--- src/rtl/jzjpcc_memory_arbiter.sv ---
// jzjpcc_memory_arbiter
// Shares one synchronous SRAM port between instruction fetch and the data
// stage. One requester is granted per cycle; data wins contention unless
// fetch has been held off for STARVE_LIMIT consecutive data grants. Read
// data returns one cycle after the grant and is steered by respState.
module jzjpcc_memory_arbiter #(
    parameter int unsigned PC_MAX_B     = 31,
    parameter int unsigned STARVE_LIMIT = 4
) (
    input  logic                clock,
    input  logic                reset,

    input  logic                fetchReq,
    input  logic [PC_MAX_B:2]   fetchAddress,
    output logic                fetchGrant,
    output logic                fetchValid,
    output logic [29:0]         fetchInstruction,

    input  logic                dataReq,
    input  logic                dataWrite,
    input  logic [PC_MAX_B:2]   dataAddress,
    input  logic [3:0]          dataByteEnable,
    input  logic [31:0]         dataWriteData,
    output logic                dataGrant,
    output logic                dataValid,
    output logic [31:0]         dataReadData,

    output logic [PC_MAX_B:2]   memAddress,
    output logic                memWriteEnable,
    output logic [3:0]          memByteEnable,
    output logic [31:0]         memWriteData,
    input  logic [31:0]         memReadData,

    output logic                stall_fetch,
    output logic                stall_decode
);

    typedef enum logic [1:0] {
        RESP_NONE,
        RESP_FETCH,
        RESP_LOAD,
        RESP_STORE
    } resp_state_t;

    localparam logic [3:0] STARVE_MAX = 4'(STARVE_LIMIT);

    resp_state_t respState;
    resp_state_t respStateNext;
    logic [3:0]  starveCount;
    logic        fetchForced;

    // Grant selection: data has priority unless fetch has starved long enough
    always_comb begin
        fetchForced = (starveCount == STARVE_MAX);
        fetchGrant  = 1'b0;
        dataGrant   = 1'b0;
        if (dataReq && fetchReq) begin
            fetchGrant = fetchForced;
            dataGrant  = ~fetchForced;
        end else if (dataReq) begin
            dataGrant  = 1'b1;
        end else if (fetchReq) begin
            fetchGrant = 1'b1;
        end
    end

    // SRAM port steering; the write strobe is held off while reset is low
    always_comb begin
        memAddress     = dataGrant ? dataAddress : fetchAddress;
        memWriteEnable = dataGrant & dataWrite & reset;
        memByteEnable  = (dataGrant && dataWrite) ? dataByteEnable : 4'b0000;
        memWriteData   = dataWriteData;
        stall_fetch    = fetchReq & ~fetchGrant;
        stall_decode   = fetchReq & ~fetchGrant;
    end

    // Count consecutive data grants taken while fetch is waiting
    always_ff @(posedge clock or negedge reset) begin
        if (!reset) begin
            starveCount <= '0;
        end else if (fetchGrant || !fetchReq) begin
            starveCount <= '0;
        end else if (dataGrant && (starveCount != STARVE_MAX)) begin
            starveCount <= starveCount + 4'd1;
        end
    end

    // Response state register
    always_ff @(posedge clock or negedge reset) begin
        if (!reset) begin
            respState <= RESP_NONE;
        end else begin
            respState <= respStateNext;
        end
    end

    // Next response is determined entirely by this cycle's grant
    always_comb begin
        respStateNext = RESP_NONE;
        if (fetchGrant) begin
            respStateNext = RESP_FETCH;
        end else if (dataGrant) begin
            respStateNext = dataWrite ? RESP_STORE : RESP_LOAD;
        end
    end

    // Response outputs decoded from the pending response
    always_comb begin
        fetchValid       = (respState == RESP_FETCH);
        dataValid        = (respState == RESP_LOAD) || (respState == RESP_STORE);
        fetchInstruction = memReadData[31:2];
        dataReadData     = memReadData;
    end

endmodule

--- config.mk ---
export PLATFORM = asap7
export DESIGN_NAME = jzjpcc_memory_arbiter
export DESIGN_NICKNAME = d
export VERILOG_FILES = /design/src/rtl/jzjpcc_memory_arbiter.sv
export SDC_FILE = /design/constraint.sdc
export NUM_CORES = 1
export LEC_CHECK = 0
export ABC_AREA = 1
export BUFFER_PORTS_ARGS = -buffer_cell BUFx2_ASAP7_75t_R
export CORE_ASPECT_RATIO = 0.75
export CORE_MARGIN = 1
export CORE_UTILIZATION = 35
export CORNER = TC
export DETAILED_ROUTE_END_ITERATION = 10
export PLACE_DENSITY = 0.83
export SLEW_MARGIN = 5
export SYNTH_ARGS = -nofsm -noshare
export SYNTH_HDL_FRONTEND = slang
export SYNTH_SLANG_ARGS = --single-unit
export TNS_END_PERCENT = 20
--- constraint.sdc ---
# times in ps, capacitances in fF
create_clock -name clock -period 253 [get_ports clock]
set_clock_uncertainty 5 [all_clocks]
set_input_delay 37.95 -clock clock [delete_from_list [all_inputs] [get_ports clock]]
set_output_delay 37.95 -clock clock [all_outputs]
set_load 1 [all_outputs]
# ---- Word-level counts from Yosys, hierarchy flattened
# Cells that the tools add are included.
dict set report totals {
  regBits 6
  word_cells 32
}
dict set report op_classes {
  addsub 1
  eq_ne 5
  n_mux 12
  bitwise 5
  reduce_logical 7
}
# cell n
set ops {}
lappend ops {{$mux 30} 1}
lappend ops {{$mux 4} 3}
lappend ops {{$mux 1} 6}
lappend ops {{$add 4x1->4 const B} 1}
lappend ops {{$eq 2x2->1 const B} 2}
lappend ops {{$eq 4x3->1 const B} 1}
lappend ops {{$mux 2} 2}
lappend ops {{$ne 4x3->1 const B} 1}
lappend ops {{$and 1x1->1} 3}
lappend ops {{$logic_and 1x1->1} 3}
lappend ops {{$eq 2x1->1 const B} 1}
lappend ops {{$logic_or 1x1->1} 2}
lappend ops {{$not 1->1} 2}
lappend ops {{$reduce_bool 2->1} 1}
lappend ops {{$logic_not 1->1} 1}

# ---- Longest topological paths before layout
# Gate-level depths: netlist (run 1).
dict set report depth {
  ltp_word 6
  mapped_depth 7
  ltp_nobuf 5
}

# ---- Worst setup path after synthesis (run 1)
# OpenSTA, ideal clock, no wires.
dict set report synth_timing {
  kind {register -> output}
  start {register starveCount[1]}
  end {output port memAddress[23] in the netlist's numbering}
  arrival_time_ps 200.3
  t_required_ps 210.0
  slack_ps 9.8
  path_stages_with_launch 7
  n_path_buf 1
  cell_sequence {DFFASRHQNx1 > NAND2x2 > INVx3 > AOI21x1 > BUFx6f > OAI21x1 > NAND2x2}
}
dict set report synth_via {
  elab_chain_len 4
}
# element line_no
set synth_rtl {}
lappend synth_rtl {{from (decl)} 49} ;# logic [3:0] starveCount;
lappend synth_rtl {{from (signal assigned)} 84} ;# starveCount <= starveCount + 4'd1;
lappend synth_rtl {{$eq 4x3->1} 54} ;# fetchForced = (starveCount == STARVE_MAX);
lappend synth_rtl {{$not 1->1} 59} ;# dataGrant = ~fetchForced;
lappend synth_rtl {{$mux 1} 57} ;# if (dataReq && fetchReq) begin
lappend synth_rtl {{$mux 30} 69} ;# memAddress = dataGrant ? dataAddress : fetchAddress;
lappend synth_rtl {{to (decl)} 28} ;# output logic [PC_MAX_B:2] memAddress,
# No other way between the ends.

# ---- Final worst setup path (run 1)
dict set report layout_timing {
  start {register starveCount[2]}
  end {output port memByteEnable[3]}
}
dict set report layout_via {
  elab_chain_len 5
}
# element line_no
set layout_rtl {}
lappend layout_rtl {{$eq 4x3->1} 54}
lappend layout_rtl {{$not 1->1} 59}
lappend layout_rtl {{$mux 1} 57}
lappend layout_rtl {{$logic_and 1x1->1} 71} ;# memByteEnable = (dataGrant && dataWrite) ? dataByteEnable : 4'b0000;
lappend layout_rtl {{$mux 4} 71}
lappend layout_rtl {{to (decl)} 30} ;# output logic [3:0] memByteEnable,
# No other way between the ends.

==> results.md, run 1 <==
* Placed Area at a little under 30 sq um
* CTS Buf Count at 3
* Initial Utilization at 0.3668
* Post-route clock period utilization at 1.172
* Critical path class: flip-flop to output pin
* Synthesis warning total at 1
* IO Pins at 268
* CTS sink count at 6
* Row count at 27
* Worst hold margin at 8.872 ps
* Worst-Margin Slew at 70.33 ps
* Crit path DAT at 254 ps
* Routed via count at just under 2000
* Vias per cell at 5.973
* RSZ-0062 raised after global routing: yes
* Multi-input logic area at 15.47 sq um
* Routed Antenna Nets at 0
* Distinct cell type count after synthesis at 21
* Worst vdd ir at 1020 uV
* Outcome: complete, but fails checks
* Fin util at 0.4333
* Total gr overflow at 0
* Commonest cells post-synth: BUFx2 (98), OAI21x1 (32), NAND2x2 (31), NAND3x1 (30), INVx1 (11)
* Largest cells by area after synthesis: BUFx2 (27%), NAND3x1 (18%), NAND2x2 (17%), OAI21x1 (14%), DFFASRHQNx1 (8.5%)
* Die Footprint at ~120 sq um
* Worst Path Required at approximately 210 ps
* Post-synthesis instance area at 26.86 sq um
* H-tree depth at 1
* Achievable frequency at 3.372 GHz
* Async set or reset register ratio after synthesis at 1.000
* Port Buffers at 109
* Leakage power at 26.06 nW
* Fin nets at 414
* Fin. Hold Viols at 0
* Clock transition time at the flip-flop clock pins of the worst setup and hold paths at 12 ps
* Gr usage total at 0.05954
* Dpl ws at -8.708 ps
* Chip Width at 12.11 um
* Global-route wire length before repair at 906 um
* Seq/Total Area, Yosys at 0.08469
* Syn_area_per_cell at 0.1092 sq um
* Most numerous cell in the Yosys netlist: BUFx2
* Primary FF master, synth: DFFASRHQNx1
* FILL cells at ~380
* CTS root buf: BUFx2
* Minimum clock period at 296.6 ps
* Pin count of the biggest net entering global routing at 19
* Mapped Cells at 246
* Hold Crit Class: input port to asynchronous set/reset pin
* Largest area contributor in the netlist: BUFx2
* Layout cell share with drive strength beyond 1 at 0.6308
* Setup ws final at -43.58 ps
* DR pass1 iterations at 2
* Die height at between 9 and 10 um
* Failing checks: setup timing
* Register area at 2.274 sq um
* Final setup vio count at 39
* CP endpoint kind: output pin
* Clk Latency, worst-skew pair at 35 ps
* PwrDens at 5114 nW/um^2
* Clk buf depth at 2
* # diodes at 0
* Post-synth top area share at 0.2660
* Starting DRT DRC Count at 5
* Slew headroom at 0.7802
* Drt total wl at just under 600 um
* Placed wire-length estimate at 482.1 um
* Core Area at 73.22 sq um
* Design area at about 32 sq um
* Final Slew Violations at 0
* RD Place Congestion at 0.5273
* Vias in the first global route at 1996
* Startpoint types: flip-flop
* Worst Path Max Fanout at 6
* # DRC at 0
* CTS tree: built
* FF+latch count, synth at 6
* Synthesis-to-finish area growth at 18.13%
* Wire per inst at about 1.8 um
* Total of max-cap violations at 0
* Tot Pwr at 0.1622 mW
## cell families (layout without fill, tap and decap cells)
kind of cell           Yosys count  in the layout  synth area share
flip-flops                       6              6           0.08469
AO/OA/AOI/OAI                   35             35            0.1498
other                            1              6          0.001629
XOR/XNOR                         1              1          0.005972
AND/OR/NAND/NOR                 80             80            0.4180
buffers and inverters          123            151            0.3398
## area by class of cell
cell class / instances / share of cell area
multi-input cells: 116 / 0.4876
repair buffers: 133 / 0.3529
flip-flops and latches: 6 / 0.07169
well taps: 54 / 0.04963
tie cells: 6 / 0.008272
clock buffers: 3 / 0.006893
inverters: 15 / 0.02298
## worst paths after layout
path / start / endpoint / slack [ps] / cells past startpoint
worst max-delay path: starveCount[2] / memByteEnable[3] / -44 / 7
worst min-delay path: reset / starveCount[3] / 9 / 2
worst max register to register: starveCount[1] / respState[0] / 17 / 7
worst min register to register: starveCount[0] / starveCount[1] / 78 / 2
max in group asynchronous: reset / starveCount[1] / 221 / 2
min in group clock: fetchReq / respState[0] / 34 / 3
## timing repair
action                                 CTS  global route
endpoints found under the hold margin    6             0
gates resized for setup                  7            23
gates cloned                             2             1
hold buffers                             1             0
setup endpoints to repair               39            39
setup buffers                            3             4
pin swaps                                2            12
## flip-flops by register name, summed over array words and instances (netlist names)
name,cells
respState,2
starveCount,4
## layout by cell type (no fill, tap or decap), types with 2 or more instances in the layout
cell type | Yosys | routed
AO21x1 | 2 | 2
BUFx12f | 0 | 2
BUFx2 | 98 | 93
BUFx3 | 3 | 33
BUFx6f | 6 | 7
DFFASRHQNx1 | 6 | 6
INVx1 | 11 | 11
INVx2 | 3 | 3
NAND2x1 | 6 | 5
NAND2x2 | 31 | 32
NAND3x1 | 30 | 30
NOR2x1 | 8 | 8
NOR2x2 | 2 | 2
OAI21x1 | 32 | 32
TIEHIx1 | 1 | 6
## layer usage
metal	vias to the layer above	wire length (um)	track usage
M1	742	-	-
M2	894	234	0.1353
M3	149	216	0.09523
M4	147	69	0.02451
M5	57	56	0.02757
M6	0	15	0.01864
M7	-	0	0
## metrics by stage
step | cells | TNS [ps]
6_report | 333 | -1451
5_1_grt | 333 | -1778
4_1_cts | 328 | -1567
3_3_place_gp | 319 | -61.55
2_1_floorplan | 251 | 0
3_5_place_dp | 319 | -156.8
## critical path, stage by stage (launching register included)
cell and delay [ps]:
DFFASRHQNx1 65, BUFx3 27, NOR2x2 12, AOI21x1 12, BUFx6f 23, OAI21x1 36
NOR2x1 20, BUFx3 22
## power by group
group / internal, mW / switching, mW
Clock: 0.0120 / 0.00886
Combinational: 0.0602 / 0.0607
Sequential: 0.0197 / 0.000744
(Power assumes the default switching activity.)
==> run 2, diff against run 1 <==
- ABC_AREA: 1 -> default
- CAP_MARGIN: default -> 5
- CORE_UTILIZATION: 35 -> 31
- PLACE_DENSITY: 0.83 -> 0.84
==> run 2 against run 1 <==
Against the previous run: the flow still finishes with violations (setup timing); count of clock-buffer cells in the layout unchanged; synthesized cell count fell by 17%; design area decreased by 23%; first-iteration DRC count unchanged; global-route usage grew 0.32 points; hold slack lost 0.91 ps; total power is 27% lower; register-to-register slack improved by 3 ps; sequential power hardly changed; utilization is 4.5 points lower; routed wire length is 6.3% lower; combinational power fell by 37%.
==> results.md, run 2 <==
* Most numerous cell in the Yosys netlist: BUFx2
* CTS Buf Count at 3 (unchanged)
* Core Area at 62.69 sq um (-14%)
* Final Slew Violations at 0 (unchanged)
* Routed via count at 1744 (-12%)
* # DRC at 0 (unchanged)
* Post-synth top area share at 0.3541 (+0.08806)
* Worst vdd ir at 1269 uV (+25%)
* Clk Latency, worst-skew pair at 36 ps (about the same)
* Layout cell share with drive strength beyond 1 at 0.8603 (+0.2294)
* CP endpoint kind: output pin
* Seq/Total Area, Yosys at 0.1116 (+0.02690)
* Post-synthesis instance area at 20.38 sq um (-24%)
* Most flops, register: starveCount
* Dpl ws at -8.571 ps (+0.1367 ps)
* H-tree depth at 1 (unchanged)
* Vias in the first global route at 1710 (-14%)
* Non-Filler Instances at 279 (-16%)
* Vias per cell at 6.251 (+4.7%)
* Clock transition time at the flip-flop clock pins of the worst setup and hold paths at 13 ps (about the same)
* Placed wire-length estimate at 450.8 um (-6.5%)
* Distinct cell type count after synthesis at 20 (-4.8%)
* Wire per inst at 1.989 um (+12%)
* Failing checks: setup timing
* Final setup vio count at 39 (unchanged)
* CTS sink count at 6 (unchanged)
* Starting DRT DRC Count at 5 (unchanged)
* Initial Utilization at 0.3251 (-0.04166)
* IO Pins at 268 (unchanged)
* Drt total wl at 555 um (-6.3%)
* Startpoint types: flip-flop
* Clk buf depth at 2 (unchanged)
* Hold Crit Class: input port to asynchronous set/reset pin
* Largest cells by area after synthesis: BUFx2 (35%), AO22x2 (21%), AND2x2 (13%), DFFASRHQNx1 (11%), BUFx6f (3.6%)
* Row count at 25 (-7.4%)
* Pin count of the biggest net entering global routing at 42 (+23)
* Achievable frequency at 3.428 GHz (+1.7%)
* Gr usage total at 0.06271 (+0.003170)
* Fin nets at 364 (-12%)
* Total gr overflow at 0 (unchanged)
* Global-route wire length before repair at 800 um (-12%)
* Syn_area_per_cell at 0.1004 sq um (-8.0%)
* Routed Antenna Nets at 0 (unchanged)
* Primary FF master, synth: DFFASRHQNx1
* Slew headroom at 0.8267 (+0.04647)
* Commonest cells after routing, fill and taps aside: BUFx2 (99), AND2x2 (31), AO22x2 (30)
* Die height at 9.022 um (-5.9%)
* Chip Width at 11.36 um (-6.2%)
* Fin. Hold Viols at 0 (unchanged)
* Mapped Cells at 203 (-17%)
* Placed Area at 22.85 sq um (-23%)
* Design area at 24.32 sq um (-23%)
* Async set or reset register ratio after synthesis at 1.000 (unchanged)
* RSZ-0062 raised after global routing: yes
* Reg2reg path depth at 5 (-2)
* Post-route clock period utilization at 1.153 (-0.01935)
* Critical path class: flip-flop to output pin
* CTS root buf: BUFx2
* Port Buffers at 109 (unchanged)
* Commonest non-fill, non-tap cell in the layout: BUFx2
* Worst-Margin Slew at 55.46 ps (-14.87 ps)
* # diodes at 0 (unchanged)
* Total of max-cap violations at 0 (unchanged)
* Total Neg Setup Slack at -1309 ps (+141.5 ps)
* Commonest cells post-synth: BUFx2 (99), AND2x2 (31), AO22x2 (30)
* Crit path DAT at 249 ps (-5 ps)
* Worst Path Max Fanout at 31 (+25)
* Tot Pwr at 0.1188 mW (-27%)
* DR pass1 iterations at 3 (+1)
* Worst Path Required at 210 ps (about the same)
* Placed insts at 270 (-15%)
* Synthesis-to-finish area growth at 19.31%
* Leakage power at 21.39 nW (-18%)
* RD Place Congestion at 0.5925 (+12%)
* Max FFs per register at 4 (unchanged)
* PwrDens at 4883 nW/um^2 (-4.5%)
* Largest registers: starveCount (4), respState (2)
* Synthesis warning total at 1 (unchanged)
* FF+latch count, synth at 6 (unchanged)
* Largest area contributor in the netlist: BUFx2
* Minimum clock period at 291.7 ps (-4.895 ps)
* Outcome: complete, but fails checks
* Setup ws final at -38.69 ps (+4.895 ps)
* Die Footprint at 102.5 sq um (-12%)
* CTS tree: built
run 2: cell types whose count changed after synthesis, sizes merged, moves of 6 or more:
cell   previous run  this run
AND2              0        31
AND4              0         6
AO22              0        31
INV              15         5
NAND2            37         1
NAND3            30         1
NOR2             10         1
OAI21            32         1
run 2: cells by family after synthesis:
group	count (synthesis)	share of synthesized area
and+or+nand+nor	48	0.2139
AOI/OAI and AO/OA	34	0.2425
xor gates and xnor gates	2	0.01574
buffers and inverters	112	0.4142
DFF	6	0.1116
other	1	0.002146
run 2: layout make-up:
type / instances / area [sq um]
Fill cell: 318 / 38.37
Timing Repair Buffer: 125 / 10.00
Multi-Input combinational cell: 84 / 9.812
Sequential cell: 6 / 2.274
Tap cell: 50 / 1.458
Inverter: 5 / 0.2916
Tie cell: 6 / 0.2624
Clock buffer: 3 / 0.2187
run 2: critical path: stages (launching register included):
cell,delay (ps)
DFFASRHQNx1,72
AND3x1,30
AO31x2,25
BUFx12f,22
AO22x2,33
BUFx2,20
run 2: final timing paths:
check	slack, ps	endpoint	from
max	-39	memAddress[24]	starveCount[1]
min	8	starveCount[1]	reset
max reg2reg	21	starveCount[3]	starveCount[0]
min reg2reg	88	starveCount[2]	starveCount[3]
max in group asynchronous	222	respState[0]	reset
min in group clock	27	respState[0]	dataWrite
run 2: power breakdown:
| group | total [mW] | internal (mW) | switching [mW] | leakage, nW |
|---|---|---|---|---|
| combinational | 0.0765 | 0.0501 | 0.0264 | 20.2 |
| sequential | 0.0202 | 0.0195 | 0.000734 | 0.939 |
| clock | 0.0220 | 0.0120 | 0.0100 | 0.205 |
| total | 0.119 | 0.0816 | 0.0372 | 21.4 |
run 2: metal layers:
metal  global-route usage  wire (um)  up-vias
M1                      -          -      629
M2                 0.1136        173      772
M3                0.09849        191      142
M4                0.04879        105      135
M5                0.02934         54       66
M6                0.03871         29        0
M7                      0          0        -
run 2: through the flow:
step             util  hold WS [ps]
3_5_place_dp   0.3644         31.92
4_1_cts        0.3842         6.985
6_report       0.3879         7.958
2_1_floorplan       -         11.79
3_3_place_gp   0.3644         31.43
5_1_grt        0.3879         7.158
run 2: repair_timing:
action | 4_1_cts | 5_1_grt
gates resized for setup | 26 | 3
cloned | 2 | 0
pin swaps | 6 | 13
setup buffers | 2 | 1
endpoints found under the hold margin | 6 | 0
hold buffers | 1 | 0
endpoints found under the setup margin | 39 | 39
==> run 3, diff against run 2 <==
- clock period: 253 -> 300 ps (I/O delays scaled with it)
==> run 3 against run 2 <==
Against the previous run: the flow still finishes with violations (setup timing); die area unchanged; global-route usage shrank 0.45 points; via count down 1.7%; final cell count down 1.1%; critical path depth unchanged; clock power shrank 16%; critical path type unchanged; sequential power shrank 15%; combinational power fell by 19%; sequential cell count unchanged.
==> results.md, run 3 (synthesis gave the netlist of run 2 again) <==
* Starting DRT DRC Count at 7 (+2)
* Post-route clock period utilization at 1.001
* Vias in the first global route at 1616 (-5.5%)
* Synthesis-to-finish area growth at 16.38%
* Total Neg Setup Slack at -0.2291 ps (+1309 ps)
* Crit path DAT at 250 ps (about the same)
* CP endpoint kind: output pin
* Commonest non-fill, non-tap cell in the layout: BUFx2
* Placed wire-length estimate at 434.5 um (-3.6%)
* Slew headroom at 0.6999 (-0.1268)
* CTS root buf: BUFx2
* Total gr overflow at 0 (unchanged)
* Routed via count at 1715 (-1.7%)
* Die Footprint at 102.5 sq um (unchanged)
* Commonest cells after routing, fill and taps aside: BUFx2 (108), AND2x2 (31), AO22x2 (30)
* Startpoint types: flip-flop
* Fin nets at 361 (-0.82%)
* Total of max-cap violations at 0 (unchanged)
* Setup ws final at -0.2291 ps (+38.46 ps)
* Largest registers: starveCount (4), respState (2)
* Most flops, register: starveCount
* RSZ-0062 raised after global routing: yes
* CTS sink count at 6 (unchanged)
* Non-Filler Instances at 276 (-1.1%)
* Fin util at 0.3784 (-0.009535)
* Critical path class: flip-flop to output pin
* Placed insts at 264 (-2.2%)
* Global-route wire length before repair at 750 um (-6.3%)
* Chip Width at 11.36 um (unchanged)
* IO Pins at 268 (unchanged)
* Clk Latency, worst-skew pair at 36 ps (about the same)
* Clock transition time at the flip-flop clock pins of the worst setup and hold paths at 13 ps (about the same)
* Fin. Hold Viols at 0 (unchanged)
* Worst vdd ir at 979.9 uV (-23%)
* Routed Antenna Nets at 0 (unchanged)
* Initial Utilization at 0.3251 (unchanged)
* FILL cells at 312 (-1.9%)
* Vias per cell at 6.214 (-0.59%)
* Worst Path Max Fanout at 23 (-26%)
* # DRC at 0 (unchanged)
* Final Slew Violations at 0 (unchanged)
* H-tree depth at 1 (unchanged)
* # diodes at 0 (unchanged)
* Wire per inst at 1.967 um (-1.1%)
* Max FFs per register at 4 (unchanged)
* Final setup vio count at 1 (-97%)
* CTS tree: built
* RD Place Congestion at 0.5301 (-11%)
* Row count at 25 (unchanged)
* Leakage power at 20.40 nW (-4.6%)
* Port Buffers at 109 (unchanged)
* Dpl ws at 25.85 ps (+34.42 ps)
* Worst-Margin Slew at 96.05 ps (+40.59 ps)
* Hold Crit Class: input port to asynchronous set/reset pin
* Worst Path Required at 250 ps (+40 ps)
* Layout cell share with drive strength beyond 1 at 0.8496 (-0.01070)
* Die height at 9.022 um (unchanged)
* Tot Pwr at 0.09718 mW (-18%)
* Core Area at 62.69 sq um (unchanged)
* Achievable frequency at around 3.3 GHz
* Failing checks: setup timing
* Drt total wl at 543 um (-2.2%)
* DR pass1 iterations at 2 (-1)
* PwrDens at 4097 nW/um^2 (-16%)
* Clk buf depth at 2 (unchanged)
* Outcome: complete, but fails checks
* CTS Buf Count at 3 (unchanged)
* Pin count of the biggest net entering global routing at 42 (unchanged)
* Gr usage total at 0.05822 (-0.004488)
* Minimum clock period at roughly 300 ps
==> run 3: cell types whose count changed in the layout (fill, tap and decap cells not counted) <==
| cell | previous run | this run |
|---|---|---|
| BUFx10 | 0 | 1 |
| BUFx2 | 99 | 108 |
| BUFx3 | 22 | 13 |
| BUFx4f | 2 | 1 |
| BUFx6f | 4 | 1 |
| INVx1 | 3 | 4 |
| INVx5 | 1 | 0 |
| NAND2x1 | 0 | 1 |
| NAND2x2 | 1 | 0 |
==> run 3: cell type report <==
cell class	count	area, sq um	area share
multi-input cells	84	9.754	0.4112
flip-flops and latches	6	2.274	0.09588
tie cells	6	0.2624	0.01106
well taps	50	1.458	0.06146
inverters	5	0.2333	0.009834
clock buffers	3	0.2187	0.009219
repair buffers	122	9.521	0.4014
==> run 3: path summary, 6_finish.rpt <==
check | startpoint | endpoint | slack (ps) | depth (start not counted)
setup reg to reg | starveCount[0] | starveCount[3] | 83 | 4
min in group clock | dataWrite | respState[0] | 35 | 2
max in group asynchronous | reset | respState[0] | 261 | 2
setup / recovery | starveCount[1] | memAddress[31] | -0.2 | 5
hold reg to reg | starveCount[0] | starveCount[2] | 88 | 3
hold / removal | reset | starveCount[3] | 15 | 2
==> run 3: worst max-delay path, stage by stage (launching register included) <==
cell and delay, ps:
DFFASRHQNx1 71, AND3x4 40, AO31x2 26, BUFx12f 22
AO22x2 30, BUFx2 20
==> run 3: routing by layer <==
metal  part of all wire  track usage  wire (um)  vias up
M3                 0.33      0.08496        180      153
M5                 0.11      0.03231         58       62
M6                0.053      0.03871         29        2
M4                 0.19      0.04274        102      136
M1                    -            -          -      623
M7                    0            0          0        -
M2                 0.32       0.1095        172      739
==> run 3: report_power, final <==
part / internal [mW] / switching [mW] / leakage, nW / total [mW]
Combinational: 0.0400 / 0.0217 / 19.3 / 0.0617
Sequential: 0.0164 / 0.000648 / 0.939 / 0.0171
Clock: 0.0101 / 0.00829 / 0.205 / 0.0184
Total: 0.0666 / 0.0306 / 20.4 / 0.0972
==> run 3: repair_timing <==
action                                 CTS  global route
pin swaps                                0             7
hold buffers                             1             0
setup endpoints to repair               36            35
setup buffers                            3             2
endpoints found under the hold margin    6             0
gates cloned                             0             3
resized for setup                        2            12
==> run 3: per-stage QoR <==
step	hold WS (ps)	area [sq um]
finish	14.75	23.72
global route	14.76	23.72
CTS	14.66	22.93
detailed placement	38.91	22.26
global placement	38.72	22.26
floorplan	18.84	20.60
